`src/rtl/lsu_pkg.sv`:
```
// lsu_pkg: shared encodings and access-legality helpers for the load/store unit.
package lsu_pkg;
    localparam logic [2:0] F3_B  = 3'b000;
    localparam logic [2:0] F3_H  = 3'b001;
    localparam logic [2:0] F3_W  = 3'b010;
    localparam logic [2:0] F3_BU = 3'b100;
    localparam logic [2:0] F3_HU = 3'b101;

    typedef enum logic [1:0] {ERR_OK, ERR_MISALIGN, ERR_TIMEOUT, ERR_ILLEGAL} err_t;
    typedef enum logic [1:0] {IDLE, BUSY, RESP} state_t;

    function automatic logic f3_illegal(input logic we, input logic [2:0] f3);
        return we ? (f3[2] || f3 == 3'b011) : (f3 == 3'b011 || f3[2:1] == 2'b11);
    endfunction

    function automatic logic f3_misaligned(input logic [2:0] f3, input logic [1:0] off);
        return (f3[1:0] == F3_H[1:0] && off[0]) || (f3[1:0] == F3_W[1:0] && off != 2'b00);
    endfunction
endpackage

```
`src/rtl/lsu_align.sv`:
```
// lsu_align: store lane replication / byte enables and load lane extraction with extension.
module lsu_align
    import lsu_pkg::*;
(
    input  logic [2:0]  i_st_f3,
    input  logic [1:0]  i_st_off,
    input  logic [31:0] i_wdata,
    input  logic [2:0]  i_ld_f3,
    input  logic [1:0]  i_ld_off,
    input  logic [31:0] i_rdata,
    output logic [3:0]  o_be,
    output logic [31:0] o_wdata,
    output logic [31:0] o_rdata
);
    logic [31:0] w_shift;
    logic [7:0]  w_b;
    logic [15:0] w_h;

    always_comb begin
        o_be    = i_st_f3[1] ? 4'b1111 : i_st_f3[0] ? (i_st_off[1] ? 4'b1100 : 4'b0011) : 4'b0001 << i_st_off;
        o_wdata = i_st_f3[1] ? i_wdata : i_st_f3[0] ? {2{i_wdata[15:0]}} : {4{i_wdata[7:0]}};
        w_shift = i_rdata >> {i_ld_off, 3'b000};
        w_b     = w_shift[7:0];
        w_h     = w_shift[15:0];
        // funct3[2] marks the unsigned variants
        o_rdata = i_ld_f3[1] ? i_rdata :
                  i_ld_f3[0] ? {{16{w_h[15] & ~i_ld_f3[2]}}, w_h} : {{24{w_b[7] & ~i_ld_f3[2]}}, w_b};
    end
endmodule

```
`src/rtl/lsu_dmem.sv`:
```
// lsu_dmem: RV32I load/store unit bridging the core datapath to a word-addressed,
// byte-enabled data memory with stall, completion pulse and error reporting.
module lsu_dmem
    import lsu_pkg::*;
#(
    parameter int DATA_SIZE = 1024,
    parameter int TIMEOUT   = 16,
    localparam int AW = $clog2(DATA_SIZE)
) (
    input  logic          CLK,
    input  logic          RESET_N,
    input  logic          req_valid,
    input  logic          req_we,
    input  logic [2:0]    funct3,
    input  logic [31:0]   addr,
    input  logic [31:0]   wdata,
    output logic          stall,
    output logic          done,
    output logic [31:0]   rdata,
    output logic [1:0]    err,
    output logic          mem_req,
    output logic          mem_we,
    output logic [AW-1:0] mem_addr,
    output logic [3:0]    mem_be,
    output logic [31:0]   mem_wdata,
    input  logic [31:0]   mem_rdata,
    input  logic          mem_ack
);
    localparam int CW = $clog2(TIMEOUT + 1);
    localparam logic [CW-1:0] LAST = CW'(TIMEOUT - 1);

    state_t        r_state, w_next;
    logic [CW-1:0] r_cnt;
    logic          r_we;
    logic [3:0]    r_be;
    logic [31:0]   r_wdata, r_rdata;
    logic [AW-1:0] r_addr;
    logic [2:0]    r_f3;
    logic [1:0]    r_off;
    err_t          r_err;
    logic          w_illegal, w_misalign, w_expire, w_unused;
    logic [3:0]    w_be;
    logic [31:0]   w_wdata, w_ld;

    assign w_illegal  = f3_illegal(req_we, funct3);
    assign w_misalign = f3_misaligned(funct3, addr[1:0]);
    assign w_expire   = r_cnt == LAST;
    assign w_unused   = ^addr[31:AW+2];
    assign mem_we     = r_we;
    assign mem_be     = r_be;
    assign mem_wdata  = r_wdata;
    assign mem_addr   = r_addr;
    assign rdata      = r_rdata;
    assign err        = r_err;

    lsu_align u_align (
        .i_st_f3 (funct3),
        .i_st_off(addr[1:0]),
        .i_wdata (wdata),
        .i_ld_f3 (r_f3),
        .i_ld_off(r_off),
        .i_rdata (mem_rdata),
        .o_be    (w_be),
        .o_wdata (w_wdata),
        .o_rdata (w_ld)
    );

    always_comb begin
        w_next  = r_state;
        stall   = 1'b0;
        done    = 1'b0;
        mem_req = 1'b0;
        case (r_state)
            IDLE: begin
                w_next = !req_valid ? IDLE : (w_illegal || w_misalign) ? RESP : BUSY;
                stall  = req_valid;
            end
            BUSY: begin
                w_next  = (mem_ack || w_expire) ? RESP : BUSY;
                stall   = 1'b1;
                mem_req = 1'b1;
            end
            default: begin
                w_next = IDLE;
                done   = 1'b1;
            end
        endcase
    end

    always_ff @(posedge CLK or negedge RESET_N) begin
        if (!RESET_N) begin
            r_state <= IDLE;
            r_cnt   <= '0;
            r_we    <= 1'b0;
            r_be    <= '0;
            r_wdata <= '0;
            r_addr  <= '0;
            r_f3    <= '0;
            r_off   <= '0;
            r_err   <= ERR_OK;
            r_rdata <= '0;
        end else begin
            r_state <= w_next;
            r_cnt   <= (r_state == BUSY && w_next == BUSY) ? r_cnt + 1'b1 : '0;
            if (r_state == IDLE && req_valid) begin
                if (w_illegal || w_misalign) begin
                    r_err   <= w_illegal ? ERR_ILLEGAL : ERR_MISALIGN;
                    r_rdata <= '0;
                end else begin
                    r_we    <= req_we;
                    r_be    <= w_be;
                    r_wdata <= w_wdata;
                    r_addr  <= addr[AW+1:2];
                    r_f3    <= funct3;
                    r_off   <= addr[1:0];
                end
            end
            // an ack on the expiry cycle still counts as success
            if (r_state == BUSY && (mem_ack || w_expire)) begin
                r_err   <= mem_ack ? ERR_OK : ERR_TIMEOUT;
                r_rdata <= (mem_ack && !r_we) ? w_ld : '0;
            end
        end
    end
endmodule

```
`config.mk`:
```
export PLATFORM = asap7
export DESIGN_NAME = lsu_dmem
export DESIGN_NICKNAME = d
export VERILOG_FILES = /design/src/rtl/lsu_pkg.sv /design/src/rtl/lsu_align.sv /design/src/rtl/lsu_dmem.sv
export SDC_FILE = /design/constraint.sdc
export NUM_CORES = 1
export LEC_CHECK = 0
export BUFFER_PORTS_ARGS = -buffer_cell BUFx2_ASAP7_75t_R
export CAP_MARGIN = 20
export CORE_ASPECT_RATIO = 0.8
export CORE_MARGIN = 1.5
export CORE_UTILIZATION = 30
export CORNER = TC
export CTS_CLUSTER_DIAMETER = 10
export DETAILED_ROUTE_END_ITERATION = 7
export GPL_TIMING_DRIVEN = 0
export PLACE_DENSITY = 0.62
export SYNTH_ARGS = -nofsm -noshare
export SYNTH_HDL_FRONTEND = slang
export SYNTH_SLANG_ARGS = --single-unit
```
`constraint.sdc`:
```
# times in ps, capacitances in fF
create_clock -name CLK -period 390 [get_ports CLK]
set_input_delay 19.5 -clock CLK [delete_from_list [all_inputs] [get_ports CLK]]
set_output_delay 19.5 -clock CLK [all_outputs]
set_load 1 [all_outputs]
```
# --- Word level (Yosys, flattened, before mapping) ---
# Index checks and enable logic that the tools add are counted.
classes:
  order_cmp: 0
  multipliers: 0
  n_bitwise: 4
  eq_ne: 7
  reduce_logical: 19
  n_mux: 25
  div: 0
  addsub: 1
  shifts: 2
op_table:
  columns: ["cell", "count"]
  rows:
  - ["2-to-1 mux 32 bit", 8]
  - ["right shift 32 x 5 -> 16 bit", 1]
  - ["2-to-1 mux 2 bit", 8]
  - ["2-to-1 mux 4 bit", 3]
  - ["== test 2 x 1 -> 1 bit (second input constant)", 3]
  - ["logical AND 1 bit", 6]
  - ["nonzero test 2 bit", 3]
  - ["adder 5 x 1 -> 5 bit (second input constant)", 1]
  - ["== test 5 x 4 -> 1 bit (second input constant)", 1]
  - ["logical OR 1 bit", 5]
  - ["2-to-1 mux 5 bit", 1]
  - ["== test 2 bit (second input constant)", 2]
  - ["case mux 2 bit (2 select lines)", 1]
  - ["AND reduction 2 bit", 2]
  - ["left shift 1 x 2 -> 4 bit (first input constant)", 1]
  - ["== test 3 x 2 -> 1 bit (second input constant)", 1]
  - ["2-to-1 mux 1 bit", 3]
  - ["AND 1 bit", 2]
  - ["logical NOT 2 bit", 1]
  - ["inverter 1 bit", 2]
  - ["case mux 1 bit (2 select lines)", 1]
  - ["OR reduction 2 bit", 1]
  - ["logical NOT 1 bit", 1]
totals:
  latch_bits: 0
  regBits: 93
  mem_bits_rw: 0
  n_memories: 0
  romBits: 0
  out_inout_bits: 84

# --- Logic depth before layout (Yosys ltp) ---
# Gate-level depths: netlist (run 1).
depth:
  depth_word: 10
  ltp_mapped: 7

# --- By module ---
# From an unflattened synthesis (run 1), not the netlist that was laid out.
unflattened:
  cells_unflattened: 562
  hier_area_um2: 79.111
by_module_without_submodules:
  columns: ["module", "instances", "cells_each", "area_per_inst_um2", "seq_area_each_um2"]
  rows:
  - ["lsu_dmem", 1, 374, 59.020, 35.254]
  - ["lsu_align", 1, 188, 20.091, 0.000]

# --- Worst setup path after synthesis (run 1) ---
# OpenSTA, ideal clock, no wires.
synth_timing:
  kind: "flip-flop to flip-flop"
  start: "register r_off[0]"
  end: "register r_rdata[23], in the netlist rdata[23]"
  setup_slack_ps: 111.6
  path_stages_with_launch: 8
  period_less_slack_ps: 278.4
  setup_ps: 21.2
  path_buffers: 2
  t_arrival_ps: 257.1
  cell_sequence: "DFFASRHQNx1 > BUFx3 > NAND2x1 > OA211x2 > OR3x1 > AOI211x1 > BUFx2 > AO221x1"
synth_via:
  elab_chain_cells: 6
synth_lines:
  columns: ["element", "line_no", "rtl"]
  rows:
  - ["from (decl)", "lsu_dmem.sv:39", "logic [1:0] r_off;"]
  - ["from (signal assigned)", "lsu_dmem.sv:115", "r_off <= addr[1:0];"]
  - ["right shift 32 x 5 -> 16 bit (*)", "lsu_align.sv:22", "w_shift = i_rdata >> {i_ld_off, 3'b000};"]
  - ["AND 1 bit", "lsu_align.sv:27", "i_ld_f3[0] ? {{16{w_h[15] & ~i_ld_f3[2]}}, w_h} : {{24{w_b[7] & ~i_ld_f3[2]}}, w_b};"]
  - ["2-to-1 mux 32 bit (*)", "lsu_align.sv:27", null]
  - ["2-to-1 mux 32 bit (*)", "lsu_align.sv:26", "o_rdata = i_ld_f3[1] ? i_rdata :"]
  - ["2-to-1 mux 32 bit (*)", "lsu_dmem.sv:121", "r_rdata <= (mem_ack && !r_we) ? w_ld : '0;"]
  - ["2-to-1 mux 32 bit (*)", "lsu_dmem.sv:119", "if (r_state == BUSY && (mem_ack || w_expire)) begin"]
  - ["to (signal assigned)", "lsu_dmem.sv:121", null]
  - ["to (decl)", "lsu_dmem.sv:36", "logic [31:0] r_wdata, r_rdata;"]
# Every way passes the cells marked *; elsewhere a longest branch is shown, timed or not.
# A chain may end at the register's enable or synchronous reset.

# --- Final worst setup path (run 1) ---
layout_timing:
  start: "register r_off[0]"
  end: "register r_rdata[27], in the netlist rdata[27]"
# The elaborated chain is that of the path after synthesis.

==> run summary, run 1 <==
Syn Inst Count: 517
Worst Hold End: mem_wdata[29]
Synthesized area per cell: 0.1395 um2
Unique masters post-synth: 30
DRT iter0 DRCs: 188
Ant. Diodes: 0
Type of the worst min-delay path: in2reg
PD cells: 9716 mW/mm2
Area occupied by multi-input gates: 29.51 um2
Initial core utilization: 30.92%
Port Buffer Count: 167
Total length of routed wires: 2.205 mm
Sequential power share: 38.0%
Dpl cells: 878
Clk sink count: 93
Ports: 188
Setup bufs post-CTS: 0
R2R Setup Slk: 68 ps
Max Clock Freq: 3.105 GHz
WHS Path Cells: 5
Clk root buf: BUFx4
Worst-path clk slew: 31 ps
R2R depth: 7
Crit start category: flip-flop
Final Hold Viols: 0
TritonCTS clock tree: built
Fin crit share: 82.59%
Critical-path cell list: BUFx3 > NAND2x1 > OA211x2 > OR3x1 > AOI211x1 > BUFx2 > AO221x1
Setup-failing EPs final: 0
Async S/R FF share, synth: 100.0%
Required @ worst endpoint: 441 ps
Worst-path fanout max: 10
Clk Latency, worst-skew pair: 68 ps
Tmin final: 322.1 ps
Ys Warns: 1
Pin count of the biggest net entering global routing: 43
LEAKAGE: 73.94 nW
Max Root-Sink Buffers: 2
Post-CTS Resized: 0
Register area share after synthesis: 48.88%
Hpwl dp: 1.658 mm
CP endpoint kind: flip-flop
Critical path origin: r_off[0]
Worst relative slew slack: 70.69%
P_int: 640.6 uW
Clock share of power: 16.7%
Initial DRT Pass Iterations: 4
# rows: 50
Remaining DRCs: 0
Crit Path Class: reg2reg
Switching power share of the total: 36.34%
Sequential Area: 35.25 um2
Share of cells above drive strength 1: 47.09%
Number of fill cells: 1260
HP Start: wdata[29]
Status: complete, no violations
Die X: 20.34 um
Chip Height: 16.87 um
Gpl congestion: 0.5688
Post-DRT Antenna Nets: 0
Largest stage delay, worst path: 65 ps
Die area: 343.0 um2
WL/cell: 2.145 um
CTS buffer count: 9
R2R Path End: rdata[27]
Max cap viols: 0
All-Layer GR Usage: 7.737%
Clk_skew: 5.362 ps
Logic gate share of total power: 45.3%
Via Count: 6704
First-pass GRT wire length: 3.320 mm
TNS Setup: 0 ps
Worst flop-to-flop path startpoint: r_off[0]
IR drop worst, VDD: 2.386 mV
Via/cell ratio: 6.521
Synth Cell Area: 72.13 um2
CP max stage cell: DFFASRHQNx1
Seq cells post-synth: 93
Crit path DAT: 373 ps
Final core utilization: 44.40%
Worst-margin pin slew: 93.80 ps
RSZ-0062 raised after global routing: false
Final slew viol count: 0
Switching pwr: 365.7 uW
Final Net Count: 1027
H-Tree Depth: 3
Vias in the first global route: 6333
# hold bufs at CTS: 130
Area Growth Syn to Fin: 43.60%
Remaining Overflow, GRT: 0
Final Non-Filler Cells: 1028
Core area: 233.3 um2
Most used DFF post-synth: DFFASRHQNx1
[registers in the layout, indices dropped and copies added (netlist names)]
name       count
mem_be         4
r_f3           3
mem_wdata     32
r_state        2
r_cnt          5
r_off          2
rdata         32
mem_addr      10
mem_we         1
err            2
[logic make-up (layout without fill, tap and decap cells)]
group	Yosys count	in the layout	synth area share, %
AO/OA/AOI/OAI	176	176	27.88
buffers and inverters	143	462	10.15
AND/OR/NAND/NOR	103	103	12.82
flip-flops	93	93	48.88
other	1	93	0.06064
XOR/XNOR	1	1	0.2224
[power by group through the flow]
stage          logic (mW)  registers [mW]  clock network (mW)
6_report            0.456           0.382               0.168
5_1_grt             0.485           0.386               0.179
4_1_cts             0.460           0.383               0.172
3_5_place_dp        0.436           0.391                   0
3_3_place_gp        0.431           0.390                   0
2_1_floorplan       0.281           0.386                   0
[worst max-delay path by stage]
stage,to,slack [ps],depth (start not counted)
floorplan,rdata[23],112,7
detailed placement,rdata[27],76,7
global placement,rdata[27],79,7
CTS,rdata[31],72,7
global route,rdata[31],58,7
finish,rdata[27],68,7
[final cells by class]
| cell class | instances | share of cell area [%] |
|---|---|---|
| flip-flops and latches | 93 | 34.04 |
| tie cells | 93 | 3.927 |
| inverters | 110 | 4.645 |
| multi-input cells | 280 | 28.49 |
| clock inverters | 6 | 0.5349 |
| repair buffers | 303 | 22.04 |
| well taps | 100 | 2.815 |
| plain buffers | 33 | 2.421 |
| clock buffers | 10 | 1.084 |
[layer usage]
layer	GRT usage, %	up-vias	wire length, um
M2	17.40	3647	848
M7	0	-	0
M3	14.31	443	976
M4	3.355	133	236
M1	-	2481	-
M5	3.012	0	144
M6	0	0	0
[metrics by stage]
step | hold WS, ps | setup WS (ps) | area [um2] | total power [mW]
6_report | 4.175 | 67.92 | 103.6 | 1.006
3_3_place_gp | 48.39 | 79.03 | 91.24 | 0.8211
3_5_place_dp | 22.21 | 75.57 | 92.13 | 0.8262
4_1_cts | 0.9618 | 71.94 | 103.3 | 1.015
5_1_grt | -0.1046 | 57.80 | 103.6 | 1.051
2_1_floorplan | -1.663 | 111.6 | 76.15 | 0.6667
[Yosys cell counts, types with 3 or more instances]
master         n  area (um2)
INVx1        110       4.811
DFFASRHQNx1   93       35.25
AO21x1        54       4.724
NAND2x1       40       3.499
OA211x2       34       3.966
AND3x1        31       2.712
BUFx2         30       2.187
AO221x1       22       3.208
AOI21x1       18       2.100
OA21x2        18       1.837
AND2x2        15       1.312
AO32x1         9       1.050
OR3x1          8      0.6998
AO222x2        6       1.050
OA22x2         6      0.8748
AOI211x1       3      0.5249
OAI21x1        3      0.3499
[cell usage in the layout, fill, tap and decap left out]
cell	instances
BUFx2	330
INVx1	110
DFFASRHQNx1	93
TIEHIx1	93
AO21x1	54
NAND2x1	40
OA211x2	34
AND3x1	31
AO221x1	22
OA21x2	18
AOI21x1	18
AND2x2	15
AO32x1	9
BUFx4	9
OR3x1	8
AO222x2	6
OA22x2	6
OAI21x1	3
BUFx3	3
AOI211x1	3
INVx3	3
OR4x2	2
OR4x1	2
OR2x2	2
INVx6	2
BUFx24	2
AND2x4	1
XOR2x2	1
AND4x1	1
BUFx6f	1
NOR3x1	1
AO22x1	1
AOI22x1	1
OAI22x1	1
INVx5	1
BUFx10	1
[worst max-delay path, delay by kind of cell, from the launching register on]
kind                   cells  cell delay (ps)
AO/OA/AOI/OAI              3              116
buffers and inverters      2               78
flip-flops                 1               65
AND/OR/NAND/NOR            2               43
(Power assumes the default switching activity.)
==> inputs of run 2 (changes only) <==
--- a/config.mk
+++ b/config.mk
@@ -5,6 +5,7 @@
 export SDC_FILE = /design/constraint.sdc
 export NUM_CORES = 1
 export LEC_CHECK = 0
+export ABC_AREA = 1
 export BUFFER_PORTS_ARGS = -buffer_cell BUFx2_ASAP7_75t_R
 export CAP_MARGIN = 20
 export CORE_ASPECT_RATIO = 0.8
@@ -14,7 +15,7 @@
 export CTS_CLUSTER_DIAMETER = 10
 export DETAILED_ROUTE_END_ITERATION = 7
 export GPL_TIMING_DRIVEN = 0
-export PLACE_DENSITY = 0.62
+export PLACE_DENSITY = 0.63
 export SYNTH_ARGS = -nofsm -noshare
 export SYNTH_HDL_FRONTEND = slang
 export SYNTH_SLANG_ARGS = --single-unit
==> constraint.sdc (replaced) <==
# times in ps, capacitances in fF
create_clock -name CLK -period 290 [get_ports CLK]
set_input_delay 14.5 -clock CLK [delete_from_list [all_inputs] [get_ports CLK]]
set_output_delay 14.5 -clock CLK [all_outputs]
set_load 1 [all_outputs]
==> run 2 against run 1 <==
  * Sequential power is 24% higher
  * Clock skew down 0.58 ps
  * Critical path depth up 1
  * Utilization down 1.6 points
  * Synthesized cell count grew 28%
  * Die area grew 18%
  * Sequential share of layout area is 5.4 points lower
  * Fmax is 13% higher
  * Largest power group unchanged
  * Count of clock-buffer cells in the layout is the same
  * First-iteration DRC count fell by 54%
==> run summary, run 2 <==
Status: complete, no violations
Via Count: 7348
Clk_skew: 4.787 ps
Max Clock Freq: 3.519 GHz
Number of fill cells: 1496
PD cells: 12090 mW/mm2
Worst-path clk slew: 29 ps
Critical-path cell list: BUFx6f > BUFx3 > BUFx2 > OR3x1 > AOI21x1 > OAI21x1 > BUFx2 > OAI21x1
Required @ worst endpoint: 339 ps
First-pass GRT wire length: 3.721 mm
All-Layer GR Usage: 7.268%
XOR/XNOR Fraction of Synth Area: 0%
Design area: 123.2 um2
CP max stage cell: DFFASRHQNx1
Most frequent cells in the layout: BUFx2 (368), NAND2x1 (129), INVx1 (113)
Final Hold Viols: 0
Compound-cell area share of the yosys netlist: 21.06%
Adder-Cell Fraction of Synth Area: 0%
Most used DFF post-synth: DFFASRHQNx1
Simple-Gate Fraction of Synth Area: 27.78%
Syn Inst Count: 663
Area Growth Syn to Fin: 40.61%
IR drop worst, VDD: 3.372 mV
Total length of routed wires: 2.426 mm
Initial core utilization: 30.41%
Unique masters post-synth: 26
Synth Cell Area: 87.64 um2
Max Root-Sink Buffers: 2
H-Tree Depth: 3
Setup bufs post-CTS: 0
Crit Path Class: reg2reg
Core area: 288.2 um2
Register area share after synthesis: 40.23%
Initial DRT Pass Iterations: 4
Dominant cell type by area after synthesis: DFFASRHQNx1
Fin crit share: 98.00%
Ports: 188
Hpwl dp: 1.821 mm
M2 Track Usage GR: 16.41%
# rows: 56
GR peak layer: M2
Dominant cells by area after synthesis: DFFASRHQNx1 (40%), NAND2x1 (13%), OAI21x1 (11%)
Crit path DAT: 333 ps
LEAKAGE: 92.47 nW
CP endpoint kind: flip-flop
Commonest non-fill, non-tap cell in the layout: BUFx2
PnR worst setup slack: 5.806 ps
Clk sink count: 93
Chip Height: 18.29 um
Async S/R FF share, synth: 100.0%
Clk Latency, worst-skew pair: 67 ps
Max cap viols: 0
Largest stage delay, worst path: 64 ps
M3 Use GR: 13.81%
Remaining Overflow, GRT: 0
Clk root buf: BUFx4
Worst relative slew slack: 53.60%
Type of the worst min-delay path: in2reg
Worst-path fanout max: 10
WL/cell: 1.961 um
Dpl cells: 1035
DRT iter0 DRCs: 87
Die X: 22.11 um
Via/cell ratio: 5.940
M4 GRT Util: 2.516%
TNS Setup: 0 ps
Ys Warns: 1
Worst slack at placement: -0.01707 ps
Post-DRT Antenna Nets: 0
TritonCTS clock tree: built
Pin count of the biggest net entering global routing: 33
Share of the synthesized area in the top cell type: 40.23%
Commonest cells post-synth: NAND2x1 (129), INVx1 (114), DFFASRHQNx1 (93), OAI21x1 (84), AO21x1 (37)
Tmin final: 284.2 ps
CTS buffer count: 9
Remaining DRCs: 0
Port Buffer Count: 166
Share of cells above drive strength 1: 43.73%
Synthesized area per cell: 0.1322 um2
Final slew viol count: 0
Final Net Count: 1224
Gpl congestion: 0.5829
RSZ-0062 raised after global routing: false
Die area: 404.3 um2
Cell area after placement: 107.7 um2
Ant. Diodes: 0
Crit start category: flip-flop
Seq cells post-synth: 93
Combinational family with the most area after synthesis: simple AND/OR/NAND/NOR gates
Final core utilization: 42.76%
Count leader, synth: NAND2x1
Worst-margin pin slew: 148.5 ps
Final Non-Filler Cells: 1237
Vias in the first global route: 7109
Setup-failing EPs final: 0
run 2: changes by cell type after synthesis, moves of 17 or more:
cell,previous run,this run
OAI21x1,3,84
AO21x1,54,37
NAND2x1,40,129
OA211x2,34,1
NAND2x2,0,25
AO221x1,22,0
NAND3x1,0,23
run 2: layout make-up:
class	instances	area [um2]	area share (%)
multi-input combinational	410	42.81	34.74
sequential	93	35.25	28.61
timing repair buffer	354	26.32	21.36
inverter	119	5.322	4.319
buffer	40	4.330	3.514
tie	93	4.068	3.301
tap	112	3.266	2.650
clock buffer	10	1.094	0.8874
clock inverter	6	0.7727	0.6271
run 2: worst paths after layout:
kind	to	from	slack, ps	depth (start not counted)
max	rdata[6]	r_off[0]	6	8
min	r_f3[2]	funct3[2]	3	4
max reg2reg	rdata[6]	r_off[0]	6	8
min reg2reg	rdata[0]	rdata[0]	55	1
max in group asynchronous	rdata[10]	RESET_N	206	7
min in group asynchronous	mem_wdata[21]	RESET_N	16	6
run 2: metrics by stage:
stage	total power [mW]	hold WS [ps]
after CTS	1.500	0.07744
after global placement	1.217	41.66
after detailed placement	1.222	30.81
final	1.490	3.114
after floorplan	1.022	-6.663
after global routing	1.555	0.3860
run 2: repair_timing:
| action | CTS | global route |
|---|---|---|
| hold endpoints to repair | 117 | 2 |
| hold buffers | 184 | 2 |
| gates resized for setup | 0 | 5 |
| setup endpoints to repair | 0 | 25 |
run 2: cells by family after synthesis:
group / Yosys count
AOI/OAI and AO/OA: 169
buffers and inverters: 159
DFF: 93
other: 1
and+or+nand+nor: 241
run 2: where the power goes:
| part | switching (mW) | total, mW | internal [mW] | leakage, nW |
|---|---|---|---|---|
| logic | 0.440 | 0.795 | 0.355 | 75.5 |
| registers | 0.0439 | 0.472 | 0.428 | 15.0 |
| clock network | 0.144 | 0.223 | 0.0795 | 1.98 |
| total | 0.628 | 1.49 | 0.862 | 92.5 |
run 2: critical path, delay by kind of cell (launching register included):
family	cells	cell delay, ps
buf+inv	4	125
compound gates	3	35
flops	1	64
simple gates	1	39
run 2: per-layer routing:
layer | vias up | wire (um)
M7 | - | 0
M6 | 0 | 0
M5 | 4 | 151
M4 | 140 | 217
M3 | 397 | 1105
M2 | 3926 | 951
M1 | 2881 | -
==> inputs of run 3 (changes only) <==
--- a/config.mk
+++ b/config.mk
@@ -8,6 +8,8 @@
 export ABC_AREA = 1
 export BUFFER_PORTS_ARGS = -buffer_cell BUFx2_ASAP7_75t_R
 export CAP_MARGIN = 20
+export CELL_PAD_IN_SITES_DETAIL_PLACEMENT = 1
+export CELL_PAD_IN_SITES_GLOBAL_PLACEMENT = 1
 export CORE_ASPECT_RATIO = 0.8
 export CORE_MARGIN = 1.5
 export CORE_UTILIZATION = 30
@@ -15,7 +17,7 @@
 export CTS_CLUSTER_DIAMETER = 10
 export DETAILED_ROUTE_END_ITERATION = 7
 export GPL_TIMING_DRIVEN = 0
-export PLACE_DENSITY = 0.63
+export PLACE_DENSITY = 0.74
 export SYNTH_ARGS = -nofsm -noshare
 export SYNTH_HDL_FRONTEND = slang
 export SYNTH_SLANG_ARGS = --single-unit
==> run 3 against run 2 <==
  * Via count is 1.7% higher
  * Critical path depth stayed put
  * Sequential share of layout area is 0.092 points higher
  * Clock skew is 0.62 ps higher
  * Flip-flop and latch count stayed put
  * Routed wire length is 8.9% higher
  * Die area stayed put
  * Count of clock-buffer cells in the layout is 2 higher
  * Final area is 0.32% lower
  * Utilization is 0.14 points lower
  * Global-route usage is 0.62 points higher
  * Critical path type unchanged
  * Largest cell class unchanged
==> run summary, run 3 (synthesis results as in run 2) <==
Required @ worst endpoint: 342 ps
Type of the worst min-delay path: in2reg
CP endpoint kind: flip-flop
# rows: 56
Remaining Overflow, GRT: 0
Max cap viols: 0
Worst-path clk slew: 30 ps
R2R depth: 8
Die X: 22.11 um
Total length of routed wires: 2.642 mm
Worst-margin pin slew: 110.7 ps
Worst flop-to-flop path startpoint: r_cnt[0]
Most frequent cells in the layout: BUFx2 (357), NAND2x1 (129), INVx1 (113)
Crit path DAT: 328 ps
TritonCTS clock tree: built
Share of cells above drive strength 1: 43.57%
Final slew viol count: 0
IR drop worst, VDD: 3.425 mV
Port Buffer Count: 166
Via Count: 7470
Final Hold Viols: 0
Clk sink count: 93
TNS Setup: 0 ps
Chip Height: 18.29 um
Die area: 404.3 um2
Clk root buf: BUFx4
WL/cell: 2.144 um
Setup-failing EPs final: 0
Status: complete, no violations
Clk_skew: 5.410 ps
Pin count of the biggest net entering global routing: 42
Ant. Diodes: 0
Via/cell ratio: 6.063
Post-DRT Antenna Nets: 0
WHS Path Cells: 4
Critical path origin: r_cnt[0]
Commonest non-fill, non-tap cell in the layout: BUFx2
DRT iter0 DRCs: 119
Initial core utilization: 30.41%
PD cells: 12260 mW/mm2
Tmin final: 275.9 ps
H-Tree Depth: 3
Area Growth Syn to Fin: 40.16%
Final Net Count: 1219
Crit start category: flip-flop
HP Start: req_we
Crit Path Class: reg2reg
Gpl congestion: 0.5727
LEAKAGE: 92.37 nW
Hpwl dp: 1.925 mm
Remaining DRCs: 0
CTS buffer count: 9
Worst-path fanout max: 10
First-pass GRT wire length: 4.020 mm
Initial DRT Pass Iterations: 4
Ports: 188
Max Clock Freq: 3.625 GHz
Max Root-Sink Buffers: 2
Total Power: 1.506 mW
All-Layer GR Usage: 7.890%
Clk Latency, worst-skew pair: 67 ps
Core area: 288.2 um2
Fin crit share: 95.13%
Worst relative slew slack: 65.40%
Vias in the first global route: 7482
Number of fill cells: 1974
[run 3: cell count changes in the layout (fill, tap and decap cells not counted), sizes merged]
cell | before | now
BUF | 404 | 401
INV | 124 | 123
CKINVDC | 1 | 0
[run 3: path summary, 6_finish.rpt]
kind / slack, ps / endpoint
worst min-delay path: 3 / mem_we
worst max register to register: 14 / rdata[6]
worst min register to register: 55 / rdata[0]
min in group asynchronous: 8 / rdata[22]
max in group asynchronous: 178 / r_cnt[0]
worst max-delay path: 14 / rdata[6]
[run 3: critical path: stages, from the launching register on]
cell         delay (ps)
DFFASRHQNx1          70
NOR2x1               27
NAND2x1              30
OAI21x1              18
NAND2x2              27
NAND2x1              17
BUFx3                32
OAI21x1              16
BUFx2                20
[run 3: repair_timing]
| item | CTS | global route |
|---|---|---|
| endpoints found under the hold margin | 158 | 6 |
| setup buffers | 0 | 6 |
| hold buffers | 169 | 6 |
| setup endpoints to repair | 5 | 20 |
| pin swaps | 0 | 2 |
| gates resized for setup | 1 | 5 |
[run 3: power breakdown]
| part | internal [mW] | switching, mW |
|---|---|---|
| registers | 0.428 | 0.0456 |
| logic | 0.359 | 0.447 |
| clock network | 0.0852 | 0.141 |
| total | 0.872 | 0.634 |
[run 3: stage by stage]
| stage | util, % | setup slack [ps] | instance area [um2] | std cells | hold slack, ps |
|---|---|---|---|---|---|
| 2_1_floorplan | - | 34.68 | 91.66 | 755 | -6.663 |
| 3_3_place_gp | 37.14 | -5.787 | 107.0 | 1033 | 41.72 |
| 3_5_place_dp | 37.40 | -8.600 | 107.8 | 1035 | 23.18 |
| 4_1_cts | 42.26 | 4.312 | 121.8 | 1220 | 0.08090 |
| 5_1_grt | 42.62 | -0.7774 | 122.8 | 1232 | 0.3970 |
| 6_report | 42.62 | 14.14 | 122.8 | 1232 | 2.980 |
[run 3: area by class of cell]
class | count | area (um2) | share of cell area, %
inverter | 119 | 5.322 | 4.332
tap | 112 | 3.266 | 2.659
buffer | 40 | 4.301 | 3.501
sequential | 93 | 35.25 | 28.70
clock inverter | 4 | 0.3791 | 0.3086
tie | 93 | 4.068 | 3.312
timing repair buffer | 349 | 26.16 | 21.29
multi-input combinational | 410 | 42.82 | 34.86
clock buffer | 12 | 1.268 | 1.033
[run 3: per-layer routing]
metal | vias up | track usage (%) | wire (um)
M1 | 2871 | - | -
M2 | 4080 | 17.76 | 1035
M3 | 390 | 15.34 | 1228
M4 | 129 | 2.728 | 227
M5 | 0 | 2.851 | 150
M6 | 0 | 0 | 0
M7 | - | 0 | 0
